## config.mk

```make
export PLATFORM = asap7
export DESIGN_NAME = inst_loader
export DESIGN_NICKNAME = d
export VERILOG_FILES = /design/src/rtl/inst_loader_pkg.sv /design/src/rtl/inst_loader.sv
export SDC_FILE = /design/constraint.sdc
export NUM_CORES = 1
export LEC_CHECK = 0
export ABC_CLOCK_PERIOD_IN_PS = 560
export BUFFER_PORTS_ARGS = -buffer_cell BUFx2_ASAP7_75t_R
export CAP_MARGIN = 20
export CORE_ASPECT_RATIO = 2
export CORE_UTILIZATION = 55
export CORNER = TC
export CTS_CLUSTER_DIAMETER = 8
export CTS_CLUSTER_SIZE = 30
export DETAILED_ROUTE_END_ITERATION = 12
export GPL_TIMING_DRIVEN = 0
export PLACE_DENSITY = 0.87
export SYNTH_ARGS = -nofsm -noshare
export SYNTH_HDL_FRONTEND = slang
export SYNTH_SLANG_ARGS = --single-unit
```

## constraint.sdc

```tcl
# times in ps, capacitances in fF
create_clock -name i_clk -period 560 [get_ports i_clk]
set_input_delay 84 -clock i_clk [delete_from_list [all_inputs] [get_ports i_clk]]
set_output_delay 84 -clock i_clk [all_outputs]
set_load 2 [all_outputs]
```

## src/rtl/inst_loader_pkg.sv

```systemverilog
// inst_loader_pkg: shared bus widths, enable levels and load FSM states for the instruction loader
package inst_loader_pkg;
    localparam logic ChipEnable = 1'b1;
    localparam logic ChipDisable = 1'b0;
    localparam int InstAddrBus = 32;
    localparam int InstBus = 32;
    localparam logic [InstBus-1:0] ZeroWord = '0;
    localparam int InstMemNumLog2 = 10;
    typedef enum logic [1:0] {S_IDLE, S_LOAD, S_DONE} state_t;
endpackage

```

## src/rtl/inst_loader.sv

```systemverilog
// inst_loader: assembles a big-endian byte stream into words written sequentially to instruction RAM
module inst_loader
    import inst_loader_pkg::*;
#(
    parameter int MEM_LOG2 = InstMemNumLog2
) (
    input  logic                   i_clk,
    input  logic                   i_rst,
    input  logic                   i_start,
    input  logic [MEM_LOG2:0]      i_len,
    input  logic                   i_s_valid,
    input  logic [7:0]             i_s_data,
    output logic                   o_s_ready,
    output logic                   o_we,
    output logic [InstAddrBus-1:0] o_waddr,
    output logic [InstBus-1:0]     o_wdata,
    output logic                   o_busy,
    output logic                   o_done,
    output logic                   o_err,
    output logic                   o_cpu_hold
);
    localparam logic [MEM_LOG2:0] DEPTH = {1'b1, {MEM_LOG2{1'b0}}};

    state_t r_state, w_next;
    logic [MEM_LOG2:0] r_len, r_widx;
    logic [1:0] r_bcnt;
    logic [23:0] r_sh;
    logic r_we, r_err;
    logic [InstAddrBus-1:0] r_waddr;
    logic [InstBus-1:0] r_wdata;
    logic w_can_start, w_start_ok, w_start_bad, w_last, w_fire, w_word;

    assign w_can_start = i_start && r_state != S_LOAD;
    assign w_start_ok = w_can_start && i_len <= DEPTH;
    assign w_start_bad = w_can_start && i_len > DEPTH;
    // r_widx reaches r_len in the cycle the final write is on the port
    assign w_last = r_widx == r_len;
    assign w_fire = i_s_valid && o_s_ready;
    assign w_word = w_fire && r_bcnt == 2'd3;

    always_comb begin
        w_next = r_state;
        if (w_start_ok)
            w_next = (i_len == '0) ? S_DONE : S_LOAD;
        else if (r_state == S_LOAD && w_last)
            w_next = S_DONE;
    end

    always_ff @(posedge i_clk) begin
        if (!i_rst)
            r_state <= S_IDLE;
        else
            r_state <= w_next;
    end

    always_ff @(posedge i_clk) begin
        if (!i_rst) begin
            r_len <= '0;
            r_widx <= '0;
            r_bcnt <= '0;
            r_sh <= '0;
        end else if (w_start_ok) begin
            r_len <= i_len;
            r_widx <= '0;
            r_bcnt <= '0;
        end else if (w_fire) begin
            r_bcnt <= r_bcnt + 2'd1;
            r_sh <= {r_sh[15:0], i_s_data};
            if (w_word)
                r_widx <= r_widx + (MEM_LOG2+1)'(1);
        end
    end

    always_ff @(posedge i_clk) begin
        if (!i_rst) begin
            r_we <= ChipDisable;
            r_waddr <= ZeroWord;
            r_wdata <= ZeroWord;
            r_err <= 1'b0;
        end else begin
            r_we <= w_word ? ChipEnable : ChipDisable;
            r_err <= w_start_bad;
            if (w_word) begin
                r_waddr <= InstAddrBus'({r_widx, 2'b00});
                r_wdata <= {r_sh, i_s_data};
            end
        end
    end

    assign o_s_ready = r_state == S_LOAD && !w_last;
    assign o_we = r_we;
    assign o_waddr = r_waddr;
    assign o_wdata = r_wdata;
    assign o_busy = r_state == S_LOAD;
    assign o_done = r_state == S_DONE;
    assign o_err = r_err;
    assign o_cpu_hold = r_state != S_DONE;
endmodule

```

* Word level (Yosys, flattened, before mapping)
Index checks and enable logic that the tools add are counted.
Cells by class: add/subtract/negate cells 2, order comparisons 2, equal/unequal tests 6, multiplexer cells 4, bitwise logic cells 2, reduce and logical (&&, ||, !) cells 13
Operators with widths (number):
- 11-bit by 1-bit adder with 11-bit output (second input constant) | 1
- 11-bit equality test | 1
- 11-bit greater-than comparator (second input constant) | 1
- 11-bit <= comparator (second input constant) | 1
- 11-bit logical NOT | 1
- 1-bit logical AND | 7
- 2-bit two-way mux | 3
- 2-bit equality test (second input constant) | 2
- 2-bit AND reduction | 2
- 2-bit by 1-bit adder with 2-bit output (second input constant) | 1
- 2-bit by 1-bit equality test with 1-bit output (second input constant) | 1
- 2-bit by 1-bit != test with 1-bit output (second input constant) | 1
- 2-bit != test (second input constant) | 1
- 1-bit inverter | 2
- 2-bit nonzero test | 1
- 2-bit OR reduction | 1
- 1-bit logical NOT | 1
- 1-bit two-way mux | 1
Word-level totals: register bits 95, input bits 23, output and inout bits 70, logic and storage cells 38

* Longest topological paths before layout
Gate-level depths: netlist of the first run.
depth after elaboration 6, mapped depth 8, mapped depth without buffers 5

* Worst setup path after synthesis of the first run
No wires, ideal clock.
kind register to register, start reg r_widx[1], end reg r_widx[10], arrival 280.1 ps, setup slack 258.6 ps, cell stages (with the launch flop) 6, path buffers 0, clock period less this slack 301.4 ps, cells stage by stage DFFHQNx1 -> OR5x1 -> OR3x1 -> OR4x1 -> OR5x1 -> OAI21x1
On the way: word-level cells in the longest chain between the ends 6
RTL lines:
- start: declaration | RTL line inst_loader.sv:25 | logic [MEM_LOG2:0] r_len, r_widx;
- start signal: assignment | RTL line inst_loader.sv:70 | r_widx <= r_widx + (MEM_LOG2+1)'(1);
- parallel branches: the longest is 6 deep, another holds 11-bit by 1-bit adder with 11-bit output
Several ways; the timed one is not identified. A chain may end at the register's enable or synchronous reset.

* Worst setup path in the final report of the first run
start reg r_widx[1], end out o_s_ready
On the way: word-level cells in the longest chain between the ends 3
RTL lines:
- 11-bit equality test | RTL line inst_loader.sv:37 | assign w_last = r_widx == r_len;
- 1-bit logical NOT | RTL line inst_loader.sv:90 | assign o_s_ready = r_state == S_LOAD && !w_last;
- 1-bit logical AND | RTL line inst_loader.sv:90
- end: declaration | RTL line inst_loader.sv:13 | output logic o_s_ready,
Every way passes these cells.

==> qor.tcl, run 1 <==
set qor(insertedDiodeCount) 0
set qor(synthDistinctLibCells) 28
set qor(synthesis.yosys.warnings) 1
set qor(detail_route.wl_per_cell_um) 1.69
set qor(clock_tree_from_tritoncts) {built}
set qor(synth_top_area_cell) {DFFHQNx1}
set qor(fp.dieH_um) 17.2
set qor(max-slew-margin-rel) 0.802
set qor(postCtsSetupBuffers) 0
set qor(timing.hold.worst_endpoint) {r_widx[1]}
set qor(r2r_end) {o_waddr[11]}
set qor(dr.pass1.iters) 3
set qor(place.gp.congestion) 0.531
set qor(post_cts_resized) 0
set qor(power.leakage_nw) 75.4
set qor(layout.cells.most_common_list) {BUFx2 (120), DFFHQNx1 (95), INVx1 (89)}
set qor(hold_buffers) 0
set qor(inserted_clock_buffers) 9
set qor(fillerInstances) 593
set qor(floorplan.io_pins) 93
set qor(overflow) 0
set qor(element_type_at_the_critical_path_start) {register}
set qor(routed_wirelength_um) 1210
set qor(final-max-slew-violation-count) 0
set qor(reg2reg_from) {r_widx[8]}
set qor(skew_ps) 5.68
set qor(synth.avg_cell_area_um2) 0.129
set qor(worst_setup_hold_path_clk_slew_ps) 30
set qor(clockBufferDepth) 2
set qor(htreeDepth) 3
set qor(layout.core_utilization) 0.663
set qor(hold_slack_ps) 41.5
set qor(setup_violations) 0
set qor(clock.fmax_ghz) 2.56
set qor(die_area_um2) 165
set qor(async_flop_share) 0
set qor(insertion_delay_ps) 67
set qor(stdcell_count) 713
set qor(worst-r2r-cell-count) 7
set qor(synthCells) 494
set qor(status) {completed}
set qor(period_share) 0.698
set qor(synthesis.area_um2) 63.6
set qor(final_stage_net_count) 619
set qor(synth-seq-area-share) 0.435
set qor(detailedRoute.firstIterationViolations) 97
set qor(grt_pass1_vias) 4255
set qor(setup.reg_to_reg.worst_slack_ps) 233
set qor(dp_hpwl_um) 937
set qor(period_needed_ps) 391
set qor(grt_first_pass_wirelength_um) 1930
set qor(drt-vias-per-instance) 6.33
set qor(grt_start_max_net_pins) 19
set qor(fp.dieW_um) 9.61
set qor(layout-area-overhead-vs-synth_pct) 19.0
set qor(path_max_fanout) 7
set qor(power-per-cell-area_nw_per_um2) 5360
set qor(max-cap-violations) 0
set qor(hp-class) {input pin to register}
set qor(final_hold_vios) 0
set qor(worst_slew_pin_slew_ps) 63.3
set qor(synth_top_cell_area_share) 0.435
set qor(drtAntennaViolNets) 0
set qor(yosys_register_bits) 95
set qor(hold_depth) 3
set qor(groute.usage.overall) 0.0908
set qor(floorplan.rows) 56
set qor(initial_utilization) 0.557
set qor(total_negative_slack_for_setup_checks_ps) 0
set qor(area_of_the_core_um2) 114
set qor(vias_after_detailed_routing) 4511
set qor(worst-endpoint-arrival_ps) 307
set qor(criticalPathCategory) {register to primary output}
set qor(report.power.total_uw) 406
set qor(unrepaired_setup_endpoints_after_global_routing) {false}
set qor(required_ps) 476
set qor(post-place-cells) 697
set qor(most_common_flop_cell_mapped_by_yosys) {DFFHQNx1}
set qor(ys_top_cells_by_area) {DFFHQNx1 (44%), OA211x2 (15%), AO21x1 (7.0%)}
set qor(numClockSinks) 95
set qor(buffer_ports.inserted) 71
set qor(ir_drop_mv) 1.80
set qor(route.detailed.drc) 0
set qor(most_frequent_standard_cell_in_the_layout_excluding_fill_and_tap_cells) {BUFx2}
set qor(worstHoldStart) {i_rst}
set qor(final_layout_size_suffix_gt1_frac) 0.448
set qor(clockRootBuffer) {BUFx4}
set qor(critPathCaptureType) {primary output}
-- cells by family after synthesis --
family | after synthesis | synth area share
AO/OA/AOI/OAI | 149 | 0.259
XOR/XNOR | 21 | 0.0529
buffers and inverters | 144 | 0.128
flip-flops | 95 | 0.435
other | 1 | 0.000687
AND/OR/NAND/NOR | 84 | 0.124
-- power breakdown --
part           switching (mW)  total [mW]  leakage [nW]  internal (mW)
Clock                  0.0778       0.149          3.28         0.0713
Sequential            0.00415       0.211          20.9          0.207
Combinational          0.0250      0.0462          51.2         0.0211
-- metrics by stage --
step	worst slack, ps	area [um^2]
finish	169	75.8
global route	157	75.8
CTS	169	75.8
detailed placement	238	73.0
global placement	242	73.0
floorplan	259	64.5
-- registers in the layout (all words and copies together) (netlist names) --
signal and count:
r_state 2, r_len 11, o_we 1, r_bcnt 2
r_sh 24, o_waddr 11, o_wdata 32, r_widx 11
o_err 1
-- routing by layer --
layer  track usage  wire length (um)  vias to the layer above
M2           0.197               433                     2335
M4          0.0354               133                       61
M6               0                 0                        0
M3           0.181               591                      300
M5          0.0324                48                        0
M1               -                 -                     1815
M7               0                 0                        -
-- worst max-delay path, stage by stage, from the launching register on --
cell	delay, ps
DFFHQNx1	80
XNOR2x2	37
AND4x1	36
AND3x1	46
NOR2x1	16
BUFx2	24
-- how the worst max path moves through the flow --
stage | from | endpoint | slack (ps) | cells past startpoint
6_report | r_widx[1] | o_s_ready | 169 | 5
5_1_grt | r_widx[1] | o_s_ready | 157 | 5
4_1_cts | r_widx[1] | o_s_ready | 169 | 5
3_5_place_dp | r_widx[1] | o_wdata[24] | 238 | 7
3_3_place_gp | r_widx[1] | o_wdata[24] | 242 | 7
2_1_floorplan | r_widx[1] | r_widx[10] | 259 | 5
-- cell usage after synthesis, types with 7 or more instances --
| cell type | number |
|---|---|
| XOR2x2 | 11 |
| DFFHQNx1 | 95 |
| AO21x1 | 51 |
| OR3x1 | 7 |
| BUFx2 | 49 |
| INVx1 | 89 |
| AND3x1 | 8 |
| OR2x2 | 13 |
| OR4x1 | 9 |
| OA211x2 | 83 |
| NAND2x1 | 30 |
| XNOR2x2 | 10 |
-- cell type report --
type / count / area (um^2) / share of cell area
plain buffers: 55 / 4.27 / 0.0564
clock buffers: 11 / 1.79 / 0.0237
clock inverters: 5 / 1.01 / 0.0133
inverters: 89 / 3.89 / 0.0514
multi-input cells: 254 / 27.7 / 0.366
flip-flops and latches: 95 / 27.7 / 0.366
well taps: 112 / 3.27 / 0.0431
tie cells: 21 / 0.919 / 0.0121
repair buffers: 71 / 5.18 / 0.0683
Note: power is estimated with default switching activity, not from simulation.
==> inputs of run 2 (changes only) <==
--- a/config.mk
+++ b/config.mk
@@ -5,17 +5,17 @@
 export SDC_FILE = /design/constraint.sdc
 export NUM_CORES = 1
 export LEC_CHECK = 0
-export ABC_CLOCK_PERIOD_IN_PS = 560
+export ABC_CLOCK_PERIOD_IN_PS = 320
 export BUFFER_PORTS_ARGS = -buffer_cell BUFx2_ASAP7_75t_R
 export CAP_MARGIN = 20
 export CORE_ASPECT_RATIO = 2
-export CORE_UTILIZATION = 55
+export CORE_UTILIZATION = 51
 export CORNER = TC
 export CTS_CLUSTER_DIAMETER = 8
 export CTS_CLUSTER_SIZE = 30
 export DETAILED_ROUTE_END_ITERATION = 12
 export GPL_TIMING_DRIVEN = 0
-export PLACE_DENSITY = 0.87
+export PLACE_DENSITY = 0.85
 export SYNTH_ARGS = -nofsm -noshare
 export SYNTH_HDL_FRONTEND = slang
 export SYNTH_SLANG_ARGS = --single-unit
==> constraint.sdc (replaced) <==
# times in ps, capacitances in fF
create_clock -name i_clk -period 320 [get_ports i_clk]
set_input_delay 48 -clock i_clk [delete_from_list [all_inputs] [get_ports i_clk]]
set_output_delay 48 -clock i_clk [all_outputs]
set_load 2 [all_outputs]
==> run 2 against run 1 <==
Net effect:
- the flow now finishes with violations (negative setup slack)
- clock power is 91% higher
- clock-buffer cell count rose by 1
- final cell count up 3.5%
- flip-flop and latch count unchanged
- clock skew fell by 0.48 ps
- power rose by 83%
- via count grew 3.8%
- combinational power increased by 92%
- critical path type unchanged
- largest power group unchanged
==> qor.tcl, run 2 (synthesized netlist as in run 1, its figures left out) <==
set qor(crit_chain) {XNOR2x2, AND4x1, AND3x4, NOR2x1, BUFx3}
set qor(p_switching_uw) 186
set qor(cpMaxStageDelayCell) {DFFHQNx1}
set qor(buffer_ports.inserted) 71
set qor(power.leakage_nw) 83.0
set qor(setup_violations) 33
set qor(critPathCaptureType) {primary output}
set qor(combPwrFrac) 0.119
set qor(timing.hold.worst_endpoint) {r_widx[9]}
set qor(most_frequent_standard_cell_in_the_layout_excluding_fill_and_tap_cells) {BUFx2}
set qor(setup_slack_ps) -2.99
set qor(worst_setup_hold_path_clk_slew_ps) 31
set qor(worst_slew_pin_slew_ps) 57.4
set qor(grt_first_pass_wirelength_um) 2050
set qor(hold_slack_ps) 5.68
set qor(max_stage_delay_ps) 73
set qor(internal_power_uw) 556
set qor(cp_top_family) {simple AND/OR/NAND/NOR gates}
set qor(fp.dieH_um) 17.8
set qor(final_layout_size_suffix_gt1_frac) 0.474
set qor(hp-class) {input pin to register}
set qor(groute.usage.overall) 0.0893
set qor(htreeDepth) 3
set qor(worst-r2r-cell-count) 8
set qor(route.detailed.drc) 0
set qor(largest_register_ff_count) 32
set qor(period_share) 1.01
set qor(power.share.switching) 0.250
set qor(layout.core_utilization) 0.643
set qor(path_max_fanout) 4
set qor(drt-vias-per-instance) 6.35
set qor(detailedRoute.firstIterationViolations) 129
set qor(detail_route.wl_per_cell_um) 1.78
set qor(layout-area-overhead-vs-synth_pct) 23.8
set qor(seq_power_share) 0.498
set qor(area_of_the_core_um2) 123
set qor(r2r_end) {o_wdata[11]}
set qor(hold_buffers) 0
set qor(hold_depth) 3
set qor(clockBufferDepth) 2
set qor(dp_hpwl_um) 944
set qor(m4_wirelength_um) 144
set qor(fp.dieW_um) 9.90
set qor(insertion_delay_ps) 68
set qor(drtAntennaViolNets) 0
set qor(power-per-cell-area_nw_per_um2) 9420
set qor(insertedDiodeCount) 0
set qor(status) {complete, but fails checks}
set qor(overflow) 0
set qor(clock_tree_from_tritoncts) {built}
set qor(grt_pass1_vias) 4386
set qor(fraction_of_power_consumed_by_the_clock_network) 0.383
set qor(clockRootBuffer) {BUFx4}
set qor(worstPathBufferInverterCount) 1
set qor(period_needed_ps) 323
set qor(vias_after_detailed_routing) 4684
set qor(layout.cells.most_common_list) {BUFx2 (113), DFFHQNx1 (92), INVx1 (89)}
set qor(final_hold_vios) 0
set qor(required_ps) 272
set qor(routed_wirelength_um) 1320
set qor(worst-endpoint-arrival_ps) 275
set qor(place.gp.congestion) 0.551
set qor(skew_ps) 5.20
set qor(ir_drop_mv) 2.76
set qor(criticalPathCategory) {register to primary output}
set qor(dr.pass1.iters) 4
set qor(inserted_clock_buffers) 9
set qor(max-cap-violations) 0
set qor(grt_start_max_net_pins) 18
set qor(floorplan.rows) 58
set qor(die_area_um2) 176
set qor(m2_length_um) 452
set qor(max-slew-margin-rel) 0.821
set qor(wl_m3_um) 674
set qor(final-max-slew-violation-count) 0
set qor(initial_utilization) 0.519
set qor(violations) {negative setup slack}
set qor(worstHoldStart) {i_rst}
set qor(unrepaired_setup_endpoints_after_global_routing) {true}
set qor(numClockSinks) 95
set qor(reg2reg_from) {r_widx[2]}
set qor(floorplan.io_pins) 93
set qor(setup.reg_to_reg.worst_slack_ps) -2
set qor(final_stage_net_count) 640
set qor(element_type_at_the_critical_path_start) {register}
set qor(clock.fmax_ghz) 3.10
## run 2: worst max-delay path by stage
| stage | startpoint | end | cells after the start | slack (ps) |
|---|---|---|---|---|
| global route | r_widx[4] | o_s_ready | 5 | -10 |
| global placement | r_widx[1] | o_wdata[24] | 7 | 0.3 |
| CTS | r_widx[2] | o_s_ready | 5 | -5 |
| finish | r_widx[4] | o_s_ready | 5 | -3 |
| detailed placement | r_widx[1] | o_wdata[23] | 7 | 0.8 |
| floorplan | r_widx[1] | r_widx[10] | 5 | 19 |
## run 2: final cells by class
| type | instances | area (um^2) |
|---|---|---|
| tie | 21 | 0.919 |
| buffer | 55 | 4.77 |
| tap | 116 | 3.38 |
| sequential | 95 | 27.7 |
| timing repair buffer | 92 | 7.32 |
| multi-input combinational | 254 | 27.9 |
| clock inverter | 4 | 0.642 |
| inverter | 89 | 3.89 |
| clock buffer | 12 | 2.23 |
| fill | 573 | 43.8 |
## run 2: stage by stage
step                setup TNS (ps)  power, mW  instance area, um^2  setup slack, ps  instances
detailed placement               0      0.465                 73.1            0.762        701
global route                  -293      0.756                 78.8            -10.3        738
CTS                          -10.3      0.738                 77.1            -5.36        727
global placement                 0      0.464                 73.1            0.312        701
finish                       -42.4      0.742                 78.8            -2.99        738
floorplan                        0      0.449                 64.5             18.6        514
## run 2: what timing repair did
action                                  in CTS  in global routing
setup buffers                               10                 10
pin swaps                                    6                 10
cloned                                       0                  1
endpoints found under the setup margin      21                 42
gates resized for setup                      6                 18
## run 2: worst min-delay path, stage by stage
cell,delay (ps)
BUFx2,18
OAI21x1,13
NOR3x1,11
## run 2: power by group through the flow
stage          combinational, mW  sequential, mW  clock [mW]
2_1_floorplan             0.0652           0.384           0
3_3_place_gp              0.0794           0.385           0
3_5_place_dp              0.0802           0.385           0
4_1_cts                   0.0844           0.369       0.284
5_1_grt                   0.0924           0.370       0.294
6_report                  0.0885           0.369       0.284
## run 2: metal layers
| layer | vias up | GRT usage | part of all wire |
|---|---|---|---|
| M5 | 0 | 0.0304 | 0.033 |
| M1 | 1857 | - | - |
| M6 | 0 | 0 | 0 |
| M2 | 2425 | 0.190 | 0.34 |
| M3 | 351 | 0.186 | 0.51 |
| M4 | 51 | 0.0293 | 0.11 |
| M7 | - | 0 | 0 |
==> inputs of run 3 (changes only) <==
--- a/config.mk
+++ b/config.mk
@@ -19,3 +19,4 @@
 export SYNTH_ARGS = -nofsm -noshare
 export SYNTH_HDL_FRONTEND = slang
 export SYNTH_SLANG_ARGS = --single-unit
+export TNS_END_PERCENT = 50
==> run 3 against run 2 <==
Net effect:
- the run still ends with negative setup slack unresolved
- first-iteration DRC count rose by 16%
- fmax fell by 1.0%
- register-to-register slack got worse by 4 ps
- design area fell by 0.57%
- die area did not move
- power fell by 0.12%
- via count fell by 1.4%
==> qor.tcl, run 3 (synthesized netlist as in run 1, its figures left out) <==
set qor(grt_pass1_vias) 4386
set qor(final_stage_net_count) 637
set qor(clockRootBuffer) {BUFx4}
set qor(path_max_fanout) 10
set qor(r2r_end) {r_widx[3]}
set qor(numClockSinks) 95
set qor(cpMaxStageDelayCell) {DFFHQNx1}
set qor(die_area_um2) 176
set qor(skew_ps) 5.60
set qor(element_type_at_the_critical_path_start) {register}
set qor(max-slew-margin-rel) 0.821
set qor(ir_drop_mv) 2.79
set qor(critPathCaptureType) {register}
set qor(worst_slew_pin_slew_ps) 57.2
set qor(route.detailed.drc) 0
set qor(inserted_clock_buffers) 9
set qor(buffer_ports.inserted) 71
set qor(setup_violations) 33
set qor(reg2reg_from) {r_widx[9]}
set qor(detailedRoute.firstIterationViolations) 150
set qor(htreeDepth) 3
set qor(dr.pass1.iters) 4
set qor(dp_hpwl_um) 944
set qor(layout-area-overhead-vs-synth_pct) 23.1
set qor(report.power.total_uw) 741
set qor(setup.reg_to_reg.worst_slack_ps) -6
set qor(max_stage_delay_ps) 57
set qor(vias_after_detailed_routing) 4619
set qor(post-place-cells) 701
set qor(drtAntennaViolNets) 0
set qor(detail_route.wl_per_cell_um) 1.75
set qor(fp.dieH_um) 17.8
set qor(max-cap-violations) 0
set qor(place.gp.congestion) 0.551
set qor(criticalPathCategory) {register to register}
set qor(drt-vias-per-instance) 6.28
set qor(required_ps) 374
set qor(worst-r2r-cell-count) 9
set qor(power-per-cell-area_nw_per_um2) 9460
set qor(largest_register_ff_count) 32
set qor(final-max-slew-violation-count) 0
set qor(final_hold_vios) 0
set qor(insertion_delay_ps) 68
set qor(crit_chain) {BUFx3, BUFx3, XOR2x2, OR4x1, OA31x2, NAND2x2, BUFx6f, BUFx6f, OA211x2}
set qor(hold_buffers) 0
set qor(area_of_the_core_um2) 123
set qor(period_share) 1.02
set qor(status) {complete, but fails checks}
set qor(layout.core_utilization) 0.639
set qor(most_frequent_standard_cell_in_the_layout_excluding_fill_and_tap_cells) {BUFx2}
set qor(period_needed_ps) 326
set qor(unrepaired_setup_endpoints_after_global_routing) {true}
set qor(initial_utilization) 0.519
set qor(cp_top_family) {buffers and inverters}
set qor(violations) {negative setup slack}
set qor(routed_wirelength_um) 1290
set qor(layout.cells.most_common_list) {BUFx2 (114), DFFHQNx1 (92), INVx1 (89)}
set qor(clock.fmax_ghz) 3.06
set qor(floorplan.rows) 58
set qor(overflow) 0
set qor(fp.dieW_um) 9.90
set qor(final_layout_size_suffix_gt1_frac) 0.472
set qor(setup.worst_path.end) {r_widx[3]}
set qor(power.leakage_nw) 81.7
set qor(grt_start_max_net_pins) 18
set qor(worstPathBufferInverterCount) 4
set qor(groute.usage.overall) 0.0893
set qor(hp-class) {input pin to register}
set qor(clock_tree_from_tritoncts) {built}
set qor(stdcell_count) 735
set qor(grt_first_pass_wirelength_um) 2050
set qor(worst_setup_hold_path_clk_slew_ps) 30
set qor(startpoint) {r_widx[9]}
set qor(cp.depth) 9
set qor(worst-endpoint-arrival_ps) 380
set qor(clockBufferDepth) 2
set qor(setup_slack_ps) -6.40
set qor(floorplan.io_pins) 93
set qor(insertedDiodeCount) 0
run 3: cell count changes in the layout (fill, tap and decap cells not counted), sizes merged:
cell	delta
BUF	-3
run 3: worst min-delay path by stage:
stage               slack, ps        end  cells after the start  startpoint
floorplan                  54  r_widx[1]                      2       i_rst
global placement           69  r_bcnt[1]                      2   r_bcnt[1]
detailed placement         69  r_bcnt[1]                      2   r_bcnt[1]
CTS                         3  r_widx[1]                      3       i_rst
global route                2  r_widx[1]                      3       i_rst
finish                      6  r_widx[1]                      3       i_rst
run 3: layout make-up:
cell class                 instances  area [um^2]
timing repair buffer              89         7.00
tie                               21        0.919
buffer                            55         4.64
inverter                          89         3.89
multi-input combinational        254         27.9
clock buffer                      12         2.23
tap                              116         3.38
sequential                        95         27.7
clock inverter                     4        0.642
fill                             577         44.3
run 3: through the flow:
| step | setup TNS (ps) | hold slack, ps | setup WS [ps] | instance area (um^2) |
|---|---|---|---|---|
| after floorplan | 0 | 53.9 | 18.6 | 64.5 |
| after global placement | 0 | 68.7 | 0.312 | 73.1 |
| after detailed placement | 0 | 69.2 | 0.762 | 73.1 |
| after CTS | -10.3 | 3.38 | -5.36 | 77.1 |
| after global routing | -296 | 2.36 | -12.6 | 78.4 |
| final | -59.2 | 5.58 | -6.40 | 78.4 |
run 3: layer usage:
metal	GRT usage	vias up	routed length, um
M1	-	1851	-
M2	0.190	2414	462
M3	0.186	303	651
M4	0.0293	51	130
M5	0.0304	0	42
M6	0	0	0
M7	0	-	0
run 3: what timing repair did:
| action | in CTS | in global routing |
|---|---|---|
| pin swaps | 6 | 10 |
| gates resized for setup | 6 | 14 |
| setup buffers | 10 | 8 |
| endpoints found under the setup margin | 21 | 42 |
run 3: where the power goes:
group	total (mW)	internal, mW	switching (mW)
clock network	0.284	0.152	0.132
registers	0.369	0.362	0.00726
logic	0.0880	0.0418	0.0462
run 3: worst reg2reg max path: stages (launching register included):
cell	delay, ps
DFFHQNx1	57
BUFx3	25
BUFx3	21
XOR2x2	27
OR4x1	45
OA31x2	41
NAND2x2	23
BUFx6f	24
BUFx6f	23
OA211x2	28
